$ cat src/rtl/rsa_sequencer.sv
// Sequences RSA core Main through key generation, stage 1 and encryption for one request at a time.
// Latency: accept to rsp_valid = 2 + blank/finish + GAP + 1 + S1_WAIT + GAP + 1 + blank/fin1 + 1 cycles.
// Backpressure: req_ready only in IDLE; the response holds stable until rsp_valid&rsp_ready.
module rsa_sequencer #(
  parameter int TIMEOUT = 4096,
  parameter int GAP     = 4,
  parameter int S1_WAIT = 8
) (
  input  logic        clk,
  input  logic        rst,
  input  logic        req_valid,
  output logic        req_ready,
  input  logic [15:0] req_M,
  input  logic [7:0]  req_p,
  input  logic [7:0]  req_q,
  output logic [15:0] M,
  output logic [7:0]  p,
  output logic [7:0]  q,
  output logic        start,
  output logic        start1,
  output logic        start2,
  input  logic        finish,
  input  logic        fin1,
  input  logic [7:0]  e,
  input  logic [15:0] n,
  input  logic [15:0] d,
  input  logic [15:0] remainder,
  output logic        rsp_valid,
  input  logic        rsp_ready,
  output logic [7:0]  rsp_e,
  output logic [15:0] rsp_n,
  output logic [15:0] rsp_d,
  output logic [15:0] rsp_c,
  output logic [1:0]  rsp_err,
  output logic        busy
);

  localparam int MAXC = (TIMEOUT > GAP) ? ((TIMEOUT > S1_WAIT) ? TIMEOUT : S1_WAIT)
                                        : ((GAP > S1_WAIT) ? GAP : S1_WAIT);
  localparam int CW = $clog2(MAXC + 1);
  localparam logic [CW-1:0] TO_LAST  = CW'(TIMEOUT - 1);
  localparam logic [CW-1:0] GAP_LAST = CW'(GAP - 1);
  localparam logic [CW-1:0] S1_LAST  = CW'(S1_WAIT - 1);

  localparam logic [1:0] ERR_OK   = 2'd0;
  localparam logic [1:0] ERR_ARGS = 2'd1;
  localparam logic [1:0] ERR_TO   = 2'd2;
  localparam logic [1:0] ERR_MGEN = 2'd3;

  typedef enum logic [3:0] {
    ST_IDLE, ST_CHECK, ST_S0_GO, ST_S0_WAIT, ST_GAP0, ST_S1_GO,
    ST_S1_WAIT, ST_GAP1, ST_S2_GO, ST_S2_WAIT, ST_RESP
  } state_t;

  state_t        state, nxt;
  logic [CW-1:0] cnt;
  logic [1:0]    err_nxt;
  logic          accept;
  logic          cap_key;
  logic          cap_c;
  logic          counting;

  // Phase 0 and 1 exits skip the gap state entirely when GAP is zero.
  localparam state_t AFTER_S0 = (GAP == 0) ? ST_S1_GO : ST_GAP0;
  localparam state_t AFTER_S1 = (GAP == 0) ? ST_S2_GO : ST_GAP1;

  assign accept   = (state == ST_IDLE) && req_ready && req_valid;
  assign counting = (state == ST_S0_WAIT) || (state == ST_GAP0) || (state == ST_S1_WAIT) ||
                    (state == ST_GAP1) || (state == ST_S2_WAIT);

  // Next-state, result code and capture strobes; first wait cycle ignores stale done levels.
  always_comb begin
    nxt     = state;
    err_nxt = rsp_err;
    cap_key = 1'b0;
    cap_c   = 1'b0;
    case (state)
      ST_IDLE:    if (accept) nxt = ST_CHECK;
      ST_CHECK: begin
        if ((p < 8'd2) || (q < 8'd2) || (p == q)) begin
          nxt     = ST_RESP;
          err_nxt = ERR_ARGS;
        end else begin
          nxt = ST_S0_GO;
        end
      end
      ST_S0_GO:   nxt = ST_S0_WAIT;
      ST_S0_WAIT: begin
        if ((cnt != '0) && finish) begin
          cap_key = 1'b1;
          if (M >= n) begin
            nxt     = ST_RESP;
            err_nxt = ERR_MGEN;
          end else begin
            nxt = AFTER_S0;
          end
        end else if (cnt == TO_LAST) begin
          nxt     = ST_RESP;
          err_nxt = ERR_TO;
        end
      end
      ST_GAP0:    if (cnt == GAP_LAST) nxt = ST_S1_GO;
      ST_S1_GO:   nxt = ST_S1_WAIT;
      ST_S1_WAIT: if (cnt == S1_LAST) nxt = AFTER_S1;
      ST_GAP1:    if (cnt == GAP_LAST) nxt = ST_S2_GO;
      ST_S2_GO:   nxt = ST_S2_WAIT;
      ST_S2_WAIT: begin
        if ((cnt != '0) && fin1) begin
          cap_c   = 1'b1;
          nxt     = ST_RESP;
          err_nxt = ERR_OK;
        end else if (cnt == TO_LAST) begin
          nxt     = ST_RESP;
          err_nxt = ERR_TO;
        end
      end
      ST_RESP:    if (rsp_valid && rsp_ready) nxt = ST_IDLE;
      default:    nxt = ST_IDLE;
    endcase
  end

  // State register.
  always_ff @(posedge clk or posedge rst) begin
    if (rst) state <= ST_IDLE;
    else     state <= nxt;
  end

  // Control outputs registered from next state so they line up with the state they describe.
  always_ff @(posedge clk or posedge rst) begin
    if (rst) begin
      req_ready <= 1'b0;
      busy      <= 1'b0;
      rsp_valid <= 1'b0;
      start     <= 1'b0;
      start1    <= 1'b0;
      start2    <= 1'b0;
    end else begin
      req_ready <= (nxt == ST_IDLE);
      busy      <= (nxt != ST_IDLE);
      rsp_valid <= (nxt == ST_RESP);
      start     <= (nxt == ST_S0_GO);
      start1    <= (nxt == ST_S1_GO);
      start2    <= (nxt == ST_S2_GO);
    end
  end

  // Shared dwell counter: restarts on every state change, advances only in timed states.
  always_ff @(posedge clk or posedge rst) begin
    if (rst)                cnt <= '0;
    else if (nxt != state)  cnt <= '0;
    else if (counting)      cnt <= cnt + CW'(1);
  end

  // Operand latch on accept, result capture as each phase completes.
  always_ff @(posedge clk or posedge rst) begin
    if (rst) begin
      M       <= '0;
      p       <= '0;
      q       <= '0;
      rsp_e   <= '0;
      rsp_n   <= '0;
      rsp_d   <= '0;
      rsp_c   <= '0;
      rsp_err <= '0;
    end else if (accept) begin
      M       <= req_M;
      p       <= req_p;
      q       <= req_q;
      rsp_e   <= '0;
      rsp_n   <= '0;
      rsp_d   <= '0;
      rsp_c   <= '0;
      rsp_err <= '0;
    end else begin
      rsp_err <= err_nxt;
      if (cap_key) begin
        rsp_e <= e;
        rsp_n <= n;
        rsp_d <= d;
      end
      if (cap_c) rsp_c <= remainder;
    end
  end

endmodule

$ cat config.mk
export PLATFORM = ihp-sg13g2
export DESIGN_NAME = rsa_sequencer
export DESIGN_NICKNAME = d
export VERILOG_FILES = /design/src/rtl/rsa_sequencer.sv
export SDC_FILE = /design/constraint.sdc
export NUM_CORES = 1
export LEC_CHECK = 0
export BUFFER_PORTS_ARGS = -buffer_cell sg13g2_buf_2
export CORE_MARGIN = 18
export CORE_UTILIZATION = 50
export DETAILED_ROUTE_END_ITERATION = 10
export GPL_ROUTABILITY_DRIVEN = 0
export PLACE_DENSITY_LB_ADDON = 0.08
export SLEW_MARGIN = 20
export SYNTH_ARGS = -nofsm -noshare
export SYNTH_HDL_FRONTEND = slang
export SYNTH_SLANG_ARGS = --single-unit
$ cat constraint.sdc
create_clock -name clk -period 5.57 [get_ports clk]
set_input_delay 0.8355 -clock clk [delete_from_list [all_inputs] [get_ports clk]]
set_output_delay 0.8355 -clock clk [all_outputs]
set_load 0.01 [all_outputs]
Yosys cells after proc, flatten, opt, wreduce, memory -nomap -nowiden --
Index checks and enable logic that the tools add are counted.
Operators by class: add/subtract/negate cells 1, $lt $le $gt $ge 3, equality and inequality tests 21, muxes and demuxes 32, reductions and logical operators 20
Operators by type and width (count):
- 16-bit 2-to-1 mux | 6
- 4-bit case mux with 11 select lines | 1
- 4-bit 2-to-1 mux | 10
- 13-bit 2-to-1 mux | 2
- 4-bit by 3-bit == test with 1-bit output (second input constant) | 5
- 4-bit == test (second input constant) | 5
- 16-bit >= comparator | 1
- 8-bit by 2-bit < comparator with 1-bit output (second input constant) | 2
- 8-bit 2-to-1 mux | 2
- 13-bit by 1-bit adder with 13-bit output (second input constant) | 1
- 13-bit by 12-bit == test with 1-bit output (second input constant) | 1
- 13-bit by 2-bit == test with 1-bit output (second input constant) | 1
- 13-bit by 3-bit == test with 1-bit output (second input constant) | 1
- 13-bit nonzero test | 1
- 4-bit by 2-bit == test with 1-bit output (second input constant) | 3
- 2-bit 2-to-1 mux | 6
- 8-bit == test | 1
- 4-bit zero test | 2
- 4-bit nonzero test | 2
- 1-bit logical OR | 6
- 2-bit case mux with 3 select lines | 1
- 2-bit nonzero test | 3
- 1-bit logical AND | 5
- 4-bit by 1-bit == test with 1-bit output (second input constant) | 1
- 5 further kinds | 8
Word-level totals: flip-flop bits (word level) 113, input bits 94, word-level logic and storage cells 93

Logic depth before layout (Yosys ltp) --
Gate-level depths: netlist (run 1).
depth in word-level cells 7, mapped depth 11, gate-level depth less buffers 8

Worst setup path after synthesis (run 1) --
OpenSTA, ideal clock, no wires.
kind input-to-reg, from input req_valid, to register cnt[10], arrival 1.727 ns, setup slack 3.727 ns, stages 9, path buffers 1, path through and2_1 -> nor3_1 -> nor4_1 -> nor2b_1 -> o21ai_1 -> nor2b_1 -> a221oi_1 -> buf_2 -> and2_1
On the way: cells in the longest elaborated chain, start to end 5, elaborated cells between the ends (all ways) 6, those cells by class eq/ne: 1; mux: 3; reduce/logical: 2
RTL lines:
- start: declaration | RTL line 11 | input logic req_valid,
- 1-bit logical AND * | RTL line 67 | assign accept = (state == ST_IDLE) && req_ready && req_valid;
- 4-bit 2-to-1 mux * | RTL line 78 | ST_IDLE: if (accept) nxt = ST_CHECK;
- 4-bit case mux with 11 select lines * | RTL line 77 | case (state)
- 4-bit != test * | RTL line 150 | else if (nxt != state) cnt <= '0;
- 13-bit 2-to-1 mux or 2-bit nonzero test (tied branches)
- end signal: assignment | RTL line 151 | else if (counting) cnt <= cnt + CW'(1);
- end: declaration | RTL line 56 | logic [CW-1:0] cnt;
Mark *: on every way between the ends. The rest lies on a longest branch, timed or not. A chain may end at the register's enable or synchronous reset.

Final worst setup path (run 1) --
from register cnt[9], to register cnt[0]
On the way: cells in the longest elaborated chain, start to end 6, elaborated cells between the ends (all ways) 16, those cells by class eq/ne: 4; mux: 8; reduce/logical: 4
RTL lines (RTL line):
- 13-bit by 12-bit == test with 1-bit output or 13-bit nonzero test (tied branches)
- 4-bit 2-to-1 mux (tied with other cells) | 97, 112
- 4-bit 2-to-1 mux, on equally long branches | 108, 89
- 4-bit case mux with 11 select lines * | 77
- 4-bit != test * | 150
- 13-bit 2-to-1 mux or 2-bit nonzero test (tied branches)
Marked as above.

==> out/summary.log, run 1 <==
[yosys] sequential fraction of the synthesis area 56.84%
[worst_setup_path] reg-to-reg critical path endpoint cnt[0]
[cells_and_area] diode count 0
[hold_path] cell depth of the worst hold path 2
[sta] post-route setup slack 3.423 ns
[sta] tightest hold margin 0.2913 ns
[floorplanning] Die Span X 175.6 um
[placement] HPWL reported at the end of detailed placement 17,500 um
[yosys] ranking of synthesized cells by area dfrbpq_1 (57%), nand2_1 (10%), o21ai_1 (7.5%)
[yosys] Mapped Nets 658
[status] violations in the final reports fanout limit
[route] total wirelength of the detailed-routed design 21,930 um
[route] number of nets still failing antenna checks after routing 0
[floorplanning] tap cells 0
[clock_network] Post-CTS Setup Bufs 0
[route] drt first pass iters 4
[worst_setup_path] reg-to-reg slack, setup 3.42 ns
[cells_and_area] area added between synthesis and finish 35.25%
[cells_and_area] final core occ 69.54%
[sta] Setup violations, final 0
[power] Int Pwr 2743 uW
[floorplanning] die outline area 0.03082 mm^2
[cells_and_area] final non-filler cell area 0.01317 mm^2
[global_routing] global-route wire length before repair 33,230 um
[yosys] Mapped Avg Cell Area 17.27 um^2
[hold_path] classification of the worst-slack hold path flip-flop to flip-flop
[yosys] share of the synthesized area in the top cell type 56.84%
[placement] Cell Area, Placed 0.01159 mm^2
[worst_setup_path] crit path from cnt[9]
[clock_network] clock transition at the registers of the reported paths 0.03 ns
[power] switching pwr 881.9 uW
[worst_setup_path] CP Launch Type flip-flop
[power] relative contribution of sequential cells to total power 45.2%
[status] status complete, but fails checks
[sta] max_slew headroom 85.71%
[placement] Setup WS pre-CTS 3.116 ns
[worst_setup_path] sort of element at the end of the critical path flip-flop
[power] Leakage Power 0.4582 uW
[run] max-cap check violation count 0
[yosys] Cell variety after synth 27
[floorplanning] Std-Cell Rows 36
[floorplanning] Die Span Y 175.6 um
[route] routed vias 4,750
[global_routing] antenna violations before repair 0
[worst_setup_path] Setup CP Type flip-flop to flip-flop
[sta] Tcrit/Tclk final 38.55%
[worst_setup_path] worst setup path endpoint cnt[0]
[yosys] cell type with the highest aggregate area in the netlist dfrbpq_1
[route] routed length per placed instance 26.23 um
[worst_setup_path] worst flop-to-flop path startpoint cnt[9]
[sta] final critical-path required period 2.147 ns
[worst_setup_path] required time of the critical path 5.81 ns
[yosys] count of state elements after synthesis 113
[floorplanning] num ports 190
[cells_and_area] count of nets after finishing 917
[placement] port bufs 189
[clock_network] TritonCTS clock tree built
[route] vias per cell 5.682
[power] switching fraction of total power 24.33%
[worst_setup_path] Register-to-Register Path Depth 9
[yosys] cell area after synthesis 0.009740 mm^2
[power] Clock power frac 32.6%
[clock_network] number of cells upsized or downsized after cts 0
[global_routing] overall global routing resource usage 9.533%
[worst_setup_path] crit path DAT 2.38 ns
[power] maximum vdd ir drop 0.004646 V
[clock_network] root cell of the clock tree buf_8
[sta] Peak Freq 465.7 MHz
[clock_network] number of buffers created by CTS 49
[global_routing] largest net degree at the start of global routing 17
[sta] slew at the pin closest to its max-slew limit 0.3582 ns
[floorplanning] effective utilization at floorplan 51.42%
[clock_network] number of H-tree levels 5
[clock_network] # hold bufs at CTS 0
[clock_network] clock sink count 113
[sta] setup clock skew after layout 0.009758 ns
[sta] number of max-fanout violations in the final report 1
[worst_setup_path] highest net fanout along the worst path 8
[sta] Max Slew Vio Count 0
[sta] count of endpoints failing hold in the final timing report 0
[sta] unrepaired setup endpoints after global routing no
[floorplanning] Placeable Area 0.01894 mm^2
[global_routing] via count of the first global-routing pass 4,849
[sta] setup TNS 0 ns
[clock_network] Longest Clk Path Bufs 3
[yosys] cell count after synthesis 564
[power] power density normalized to cell area 275.2 mW/mm^2
[yosys] Synth Warn # 1
[route] violation count after the first detailed-route iteration 251
[global_routing] overall overflow remaining after global route 0
[cells_and_area] share of cells above drive strength 1 28.47%
[route] DRC violations left 0
[clock_network] clock latency reported for the late side of the worst-skew pair 0.36 ns
[power] part of the power in combinational logic 22.1%
[yosys] Synth Flop Type dfrbpq_1
kinds of logic after synthesis:
kind of cell / after synthesis / share of synthesized area (%)
AO/OA/AOI/OAI: 100 / 9.816
XOR/XNOR: 25 / 3.726
buffers and inverters: 54 / 3.726
flip-flops: 113 / 56.84
multiplexers: 24 / 4.471
AND/OR/NAND/NOR: 248 / 21.42
per-layer routing:
| metal | share of wire, % | wire [um] | vias to the layer above | GRT usage [%] |
|---|---|---|---|---|
| Metal5 | 0.10 | 23 | - | 0 |
| Metal2 | 55 | 12100 | 2144 | 25.46 |
| Metal3 | 42 | 9277 | 83 | 14.03 |
| Metal1 | - | - | 2520 | - |
| Metal4 | 2.4 | 528 | 3 | 0 |
final cells by class:
type                            instances  area [um^2]
Sequential cell                       113         5536
Clock inverter                         15        81.65
Clock buffer                           49         1504
Inverter                               19        103.4
Timing Repair Buffer                  243         2107
Multi-Input combinational cell        397         3841
Fill cell                             921         5770
power by group through the flow:
stage | clock, uW | sequential [uW] | combinational, uW
4_1_cts | 1200 | 1640 | 810
3_5_place_dp | 0 | 1650 | 807
6_report | 1180 | 1640 | 803
3_3_place_gp | 0 | 1640 | 786
5_1_grt | 1240 | 1670 | 891
2_1_floorplan | 0 | 1670 | 421
worst min-delay path by stage:
| stage | start | endpoint | slack [ns] |
|---|---|---|---|
| after floorplan | rsp_c[0] | rsp_c[0] | 0.30 |
| after global placement | rsp_d[10] | rsp_d[10] | 0.28 |
| after detailed placement | rsp_c[4] | rsp_c[4] | 0.29 |
| after CTS | rsp_c[4] | rsp_c[4] | 0.29 |
| after global routing | rsp_n[9] | rsp_n[9] | 0.30 |
| final | rsp_c[4] | rsp_c[4] | 0.29 |
metrics by stage:
step | cells | total power, uW
2_1_floorplan | 564 | 2093
3_3_place_gp | 772 | 2430
3_5_place_dp | 772 | 2458
4_1_cts | 836 | 3650
5_1_grt | 836 | 3800
6_report | 836 | 3626
registers in the layout, indices dropped and copies added, names as in the netlist, 2 cells and up:
signal / flops
rsp_n: 16
rsp_d: 16
rsp_c: 16
p: 8
q: 8
rsp_e: 8
M: 16
state: 4
rsp_err: 2
cnt: 13
cell usage in the layout (no fill, tap or decap), drive strengths merged:
| cell | netlist | layout |
|---|---|---|
| buf | 35 | 292 |
| dfrbpq | 113 | 113 |
| mux2 | 24 | 24 |
| and4 | 2 | 2 |
| a21oi | 7 | 7 |
| a21o | 3 | 3 |
| nand4 | 8 | 8 |
| nand2b | 13 | 13 |
| xnor2 | 18 | 18 |
| or3 | 2 | 2 |
| and3 | 3 | 3 |
| nand3b | 2 | 2 |
| a22oi | 3 | 3 |
| inv | 19 | 34 |
| nor4 | 11 | 11 |
| or4 | 5 | 5 |
| o21ai | 81 | 81 |
| nor2b | 11 | 11 |
| and2 | 21 | 21 |
| or2 | 8 | 8 |
| xor2 | 7 | 7 |
| nor3 | 8 | 8 |
| a221oi | 6 | 6 |
| nand3 | 10 | 10 |
| nand2 | 134 | 134 |
| nor2 | 10 | 10 |
synth_stat cells, types with 11 or more instances:
cell type  count
dfrbpq_1     113
inv_1         19
mux2_1        24
o21ai_1       81
and2_1        21
buf_1         32
nor4_1        11
nor2b_1       11
xnor2_1       18
nand2b_1      13
nand2_1      134
worst max-delay path, cell delays in order (launching register included):
cell,delay (ns)
dfrbpq_1,0.22
or4_1,0.26
or4_1,0.23
o21ai_1,0.20
a22oi_1,0.13
o21ai_1,0.17
nor2b_1,0.08
a221oi_1,0.34
buf_1,0.24
and3_1,0.15
Power figures use the tool's default switching activity.
==> inputs of run 2 (changes only) <==
==> constraint.sdc (replaced) <==
create_clock -name clk -period 2.15 [get_ports clk]
set_input_delay 0.3225 -clock clk [delete_from_list [all_inputs] [get_ports clk]]
set_output_delay 0.3225 -clock clk [all_outputs]
set_load 0.01 [all_outputs]
==> run 2 against run 1 <==
Net effect:
- the run still ends with fanout limit unresolved
- count of clock-buffer cells in the layout is the same
- total power rose to 2.6 times the previous value
- combinational power increased to 2.7 times the previous value
- non-clock buffer count increased by 11
- sequential cell count stayed put
- sequential power grew to 2.6 times the previous value
- utilization rose by 0.49 points
- sequential share of layout area shrank 0.29 points
- maximum frequency is 15% higher
- critical endpoint is now cnt[4]
==> out/summary.log, run 2 (synthesis results as in run 1) <==
[status] status complete, but fails checks
[status] violations in the final reports fanout limit
[floorplanning] tap cells 0
[worst_setup_path] crit path DAT 2.11 ns
[worst_setup_path] Setup CP Type flip-flop to flip-flop
[worst_setup_path] standard cell with the maximum stage delay on the critical path or4_1
[worst_setup_path] required time of the critical path 2.39 ns
[power] power density normalized to cell area 714.7 mW/mm^2
[clock_network] clock latency reported for the late side of the worst-skew pair 0.36 ns
[sta] Peak Freq 535.0 MHz
[floorplanning] die outline area 0.03082 mm^2
[worst_setup_path] crit path from cnt[9]
[global_routing] overall global routing resource usage 9.527%
[worst_setup_path] CP Launch Type flip-flop
[sta] setup TNS 0 ns
[power] maximum vdd ir drop 0.01196 V
[sta] final critical-path required period 1.869 ns
[worst_setup_path] reg-to-reg critical path endpoint cnt[4]
[clock_network] Post-CTS Setup Bufs 0
[route] DRC violations left 0
[cells_and_area] Multi-input gate area 0.003841 mm^2
[cells_and_area] Fillers 877
[hold_path] classification of the worst-slack hold path primary input to flip-flop
[worst_setup_path] worst-path cell chain or4_1 > or4_1 > o21ai_1 > a22oi_1 > o21ai_1 > nor2b_1 > a221oi_1 > buf_2 > buf_2 > and2_1
[run] max-cap check violation count 0
[route] vias per cell 5.727
[cells_and_area] number of non-filler instances in the completed layout 847
[sta] number of max-fanout violations in the final report 1
[cells_and_area] share of cells above drive strength 1 28.93%
[sta] Setup violations, final 0
[clock_network] # hold bufs at CTS 0
[global_routing] largest net degree at the start of global routing 17
[global_routing] antenna violations before repair 0
[route] routed length per placed instance 26.09 um
[clock_network] clock sink count 113
[cells_and_area] leading cell types in the layout, fill and taps excluded buf_2 (195), nand2_1 (134), dfrbpq_1 (113)
[placement] port bufs 189
[sta] slew at the pin closest to its max-slew limit 0.3153 ns
[global_routing] overall overflow remaining after global route 0
[placement] number of placed instances, taps included 779
[route] number of nets still failing antenna checks after routing 0
[worst_setup_path] sort of element at the end of the critical path flip-flop
[worst_setup_path] Register-to-Register Path Depth 10
[worst_setup_path] largest stage delay on the critical path 0.24 ns
[route] total wirelength of the detailed-routed design 22,100 um
[global_routing] global-route wire length before repair 33,560 um
[clock_network] number of cells upsized or downsized after cts 0
[cells_and_area] area taken by flip-flops and latches 0.005536 mm^2
[worst_setup_path] reg-to-reg slack, setup 0.28 ns
[sta] count of endpoints failing hold in the final timing report 0
[cells_and_area] area added between synthesis and finish 36.20%
[sta] max_slew headroom 87.43%
[cells_and_area] diode count 0
[floorplanning] Die Span Y 175.6 um
[clock_network] root cell of the clock tree buf_8
[worst_setup_path] worst flop-to-flop path startpoint cnt[9]
[route] drt first pass iters 4
[clock_network] TritonCTS clock tree built
[clock_network] Longest Clk Path Bufs 3
[floorplanning] Std-Cell Rows 36
[clock_network] clock transition at the registers of the reported paths 0.02 ns
[sta] unrepaired setup endpoints after global routing no
[clock_network] number of H-tree levels 5
[sta] Tcrit/Tclk final 86.94%
[global_routing] via count of the first global-routing pass 4,945
[worst_setup_path] Crit path depth 10
[floorplanning] Die Span X 175.6 um
[floorplanning] num ports 190
[cells_and_area] most common cell after layout, fill and taps aside buf_2
[sta] Max Slew Vio Count 0
[worst_setup_path] count of buffering cells on the critical path with inverters included 2
[route] routed vias 4,851
[cells_and_area] count of nets after finishing 928
[worst_setup_path] worst setup path endpoint cnt[4]
[worst_setup_path] Largest delay share family, worst path compound AO/OA/AOI/OAI gates
[worst_setup_path] highest net fanout along the worst path 7
[sta] setup clock skew after layout 0.004995 ns
[clock_network] number of buffers created by CTS 49
[route] violation count after the first detailed-route iteration 310
[placement] HPWL reported at the end of detailed placement 17,260 um
[floorplanning] Placeable Area 0.01894 mm^2
[floorplanning] effective utilization at floorplan 51.42%
[power] Leakage Power 0.4603 uW
## run 2: changes by cell type in the layout (fill, tap and decap cells not counted)
cell	before	now
inv_2	0	1
buf_2	189	195
buf_1	54	59
inv_1	34	33
## run 2: final cells by class
type / count / share of cell area (%)
Clock inverter: 15 / 0.6155
Sequential cell: 113 / 41.73
Multi-Input combinational cell: 397 / 28.96
Clock buffer: 49 / 11.34
Inverter: 19 / 0.7933
Timing Repair Buffer: 254 / 16.56
## run 2: worst min path at each step
stage / startpoint / cells past startpoint / endpoint
3_5_place_dp: rsp_e[6] / 2 / rsp_e[6]
2_1_floorplan: rsp_c[0] / 2 / rsp_c[0]
3_3_place_gp: rsp_d[11] / 2 / rsp_d[11]
6_report: remainder[2] / 3 / rsp_c[2]
4_1_cts: remainder[2] / 3 / rsp_c[2]
5_1_grt: remainder[2] / 3 / rsp_c[2]
## run 2: layer usage
metal | wire length (um) | global-route usage (%) | part of all wire [%] | vias up
Metal2 | 12180 | 25.14 | 55 | 2193
Metal5 | 0 | 0 | 0 | -
Metal4 | 553 | 0.02940 | 2.5 | 0
Metal3 | 9367 | 14.23 | 42 | 106
Metal1 | - | - | - | 2552
## run 2: report_power, final
group / internal, uW / switching (uW) / total, uW
combinational: 1030 / 1110 / 2140
clock: 2220 / 858 / 3080
sequential: 3900 / 359 / 4260
## run 2: through the flow
step	cell area (um^2)	total power, uW	setup WS (ns)	util (%)	hold slack [ns]
6_report	13270	9480	0.2809	70.03	0.1208
2_1_floorplan	9742	5411	0.5037	-	0.2972
5_1_grt	13270	9918	0.1489	70.03	0.09333
3_5_place_dp	11650	6370	0.02683	61.49	0.2840
4_1_cts	13230	9478	0.01430	69.87	0.1006
3_3_place_gp	11650	6317	0.1354	61.49	0.2800
## run 2: worst reg2reg max path, stage by stage (launching register included)
cell and delay, ns:
dfrbpq_1 0.20, or4_1 0.24, or4_1 0.22, o21ai_1 0.19, a22oi_1 0.12, o21ai_1 0.18
nor2b_1 0.09, a221oi_1 0.15, buf_2 0.15, buf_2 0.12, and2_1 0.09
==> inputs of run 3 (changes only) <==
--- a/config.mk
+++ b/config.mk
@@ -7,7 +7,7 @@
 export LEC_CHECK = 0
 export BUFFER_PORTS_ARGS = -buffer_cell sg13g2_buf_2
 export CORE_MARGIN = 18
-export CORE_UTILIZATION = 50
+export CORE_UTILIZATION = 23
 export DETAILED_ROUTE_END_ITERATION = 10
 export GPL_ROUTABILITY_DRIVEN = 0
 export PLACE_DENSITY_LB_ADDON = 0.08
==> constraint.sdc (replaced) <==
create_clock -name clk -period 1.7 [get_ports clk]
set_input_delay 0.255 -clock clk [delete_from_list [all_inputs] [get_ports clk]]
set_output_delay 0.255 -clock clk [all_outputs]
set_load 0.01 [all_outputs]
==> run 3 against run 2 <==
Net effect:
- the run still ends with fanout limit unresolved
- highest routed layer unchanged
- register-to-register slack got worse by 0.27 ns
- first-iteration DRC count fell by 50%
- largest cell class unchanged
- die area rose by 90%
- critical endpoint is now cnt[9]
- largest power group unchanged
==> out/summary.log, run 3 (synthesis results as in run 1) <==
[global_routing] overall global routing resource usage 5.971%
[route] violation count after the first detailed-route iteration 156
[cells_and_area] area added between synthesis and finish 40.61%
[clock_network] root cell of the clock tree buf_8
[worst_setup_path] highest net fanout along the worst path 8
[sta] max_slew headroom 82.66%
[cells_and_area] number of non-filler instances in the completed layout 892
[sta] setup TNS 0 ns
[sta] count of endpoints failing hold in the final timing report 0
[power] relative contribution of sequential cells to total power 44.2%
[global_routing] GR Metal4 Demand/Resource 0.05241%
[status] status complete, but fails checks
[floorplanning] Placeable Area 0.04193 mm^2
[power] Clock power frac 31.9%
[clock_network] Longest Clk Path Bufs 3
[clock_network] number of H-tree levels 5
[route] total wirelength of the detailed-routed design 26,550 um
[power] switching fraction of total power 24.93%
[global_routing] global route hottest layer Metal2
[hold_path] cell depth of the worst hold path 3
[clock_network] number of buffers created by CTS 49
[route] number of nets still failing antenna checks after routing 0
[worst_setup_path] reg-to-reg slack, setup 0.007 ns
[global_routing] overall overflow remaining after global route 0
[hold_path] worst hold start e[4]
[run] max-cap check violation count 0
[power] power density normalized to cell area 896.0 mW/mm^2
[worst_setup_path] worst flop-to-flop path startpoint cnt[12]
[worst_setup_path] CP Launch Type flip-flop
[status] violations in the final reports fanout limit
[power] Leakage Power 1.844 uW
[worst_setup_path] reg-to-reg critical path endpoint cnt[9]
[floorplanning] Die Span Y 241.8 um
[route] drt first pass iters 4
[global_routing] antenna violations before repair 0
[floorplanning] Std-Cell Rows 54
[route] routed length per placed instance 29.76 um
[placement] HPWL reported at the end of detailed placement 21,320 um
[sta] setup clock skew after layout 0.005361 ns
[cells_and_area] diode count 0
[hold_path] classification of the worst-slack hold path primary input to flip-flop
[floorplanning] num ports 190
[cells_and_area] most common cell after layout, fill and taps aside buf_2
[sta] tightest hold margin 0.04804 ns
[sta] number of max-fanout violations in the final report 1
[sta] unrepaired setup endpoints after global routing yes
[cells_and_area] share of cells above drive strength 1 30.04%
[clock_network] clock sink count 113
[global_routing] global-route wire length before repair 39,060 um
[power] part of the power in combinational logic 23.9%
[clock_network] clock transition at the registers of the reported paths 0.02 ns
[worst_setup_path] required time of the critical path 1.94 ns
[worst_setup_path] Setup CP Type flip-flop to flip-flop
[floorplanning] Die Span X 241.8 um
[power] switching pwr 3059 uW
[sta] Setup violations, final 0
[clock_network] # hold bufs at CTS 0
[route] DRC violations left 0
[cells_and_area] final core occ 32.66%
[route] vias per cell 5.451
[power] Int Pwr 9209 uW
[worst_setup_path] crit path from cnt[12]
[global_routing] Metal3 usage in global routing 9.689%
[power] sum of internal, switching and leakage power 12,270 uW
[power] maximum vdd ir drop 0.01202 V
[placement] number of placed instances, taps included 816
[floorplanning] die outline area 0.05846 mm^2
[floorplanning] tap cells 0
[clock_network] TritonCTS clock tree built
[global_routing] via count of the first global-routing pass 5,365
[clock_network] clock latency reported for the late side of the worst-skew pair 0.36 ns
[worst_setup_path] Register-to-Register Path Depth 11
[sta] slew at the pin closest to its max-slew limit 0.4348 ns
[floorplanning] effective utilization at floorplan 23.23%
[sta] Tcrit/Tclk final 99.62%
[worst_setup_path] crit path DAT 1.94 ns
[sta] Max Slew Vio Count 0
[cells_and_area] Fillers 2,820
[global_routing] Metal2 track utilization from global routing 14.65%
[worst_setup_path] sort of element at the end of the critical path flip-flop
[cells_and_area] leading cell types in the layout, fill and taps excluded buf_2 (209), nand2_1 (134), dfrbpq_1 (113)
[route] routed vias 4,862
[hold_path] worst hold path endpoint rsp_e[4]
[placement] port bufs 189
[global_routing] largest net degree at the start of global routing 17
[cells_and_area] count of nets after finishing 973
[sta] final critical-path required period 1.693 ns
[sta] Peak Freq 590.5 MHz
-- run 3: routing by layer --
metal	part of all wire, %	wire length (um)	vias to the layer above
Metal5	0	0	-
Metal4	1.3	347	0
Metal3	45	11820	46
Metal2	54	14380	2179
Metal1	-	-	2637
-- run 3: area by class of cell --
type                       instances  area [um^2]  share of cell area [%]
inverter                          19        105.2                  0.7684
timing repair buffer             299         2611                   19.06
clock buffer                      49         1504                   10.98
multi-input combinational        397         3857                   28.17
sequential                       113         5536                   40.42
clock inverter                    15        81.65                  0.5962
-- run 3: how the worst max path moves through the flow --
stage | endpoint | slack [ns] | cells past startpoint
floorplan | cnt[10] | 0.05 | 9
global placement | cnt[12] | -0.009 | 10
detailed placement | rsp_err[1] | -0.07 | 11
CTS | rsp_n[14] | -0.001 | 10
global route | cnt[12] | -0.15 | 11
finish | cnt[9] | 0.007 | 11
-- run 3: stage by stage --
stage               area, um^2  worst slack (ns)
detailed placement       11950          -0.06544
global route             13700           -0.1453
floorplan                 9742           0.05367
CTS                      13560         -0.001038
global placement         11950         -0.008549
finish                   13700          0.006511
-- run 3: power groups by stage --
stage | clock, uW | sequential (uW) | combinational, uW
after floorplan | 0 | 5460 | 1380
after global placement | 0 | 5450 | 2880
after detailed placement | 0 | 5460 | 2870
after CTS | 3980 | 5450 | 2900
after global routing | 4140 | 5530 | 3260
final | 3910 | 5420 | 2940
-- run 3: what timing repair did --
| action | in CTS | in global routing |
|---|---|---|
| setup buffers | 2 | 11 |
| endpoints found under the setup margin | 11 | 41 |
| gates resized for setup | 2 | 16 |
| pin swaps | 2 | 3 |
-- run 3: critical path: stages, from the launching register on --
cell and delay, ns:
dfrbpq_1 0.17, or4_1 0.22, or4_1 0.22, o21ai_1 0.13, buf_2 0.12, nand3_1 0.08
nand4_1 0.10, inv_1 0.06, a221oi_1 0.14, buf_2 0.15, buf_8 0.09, and2_1 0.09
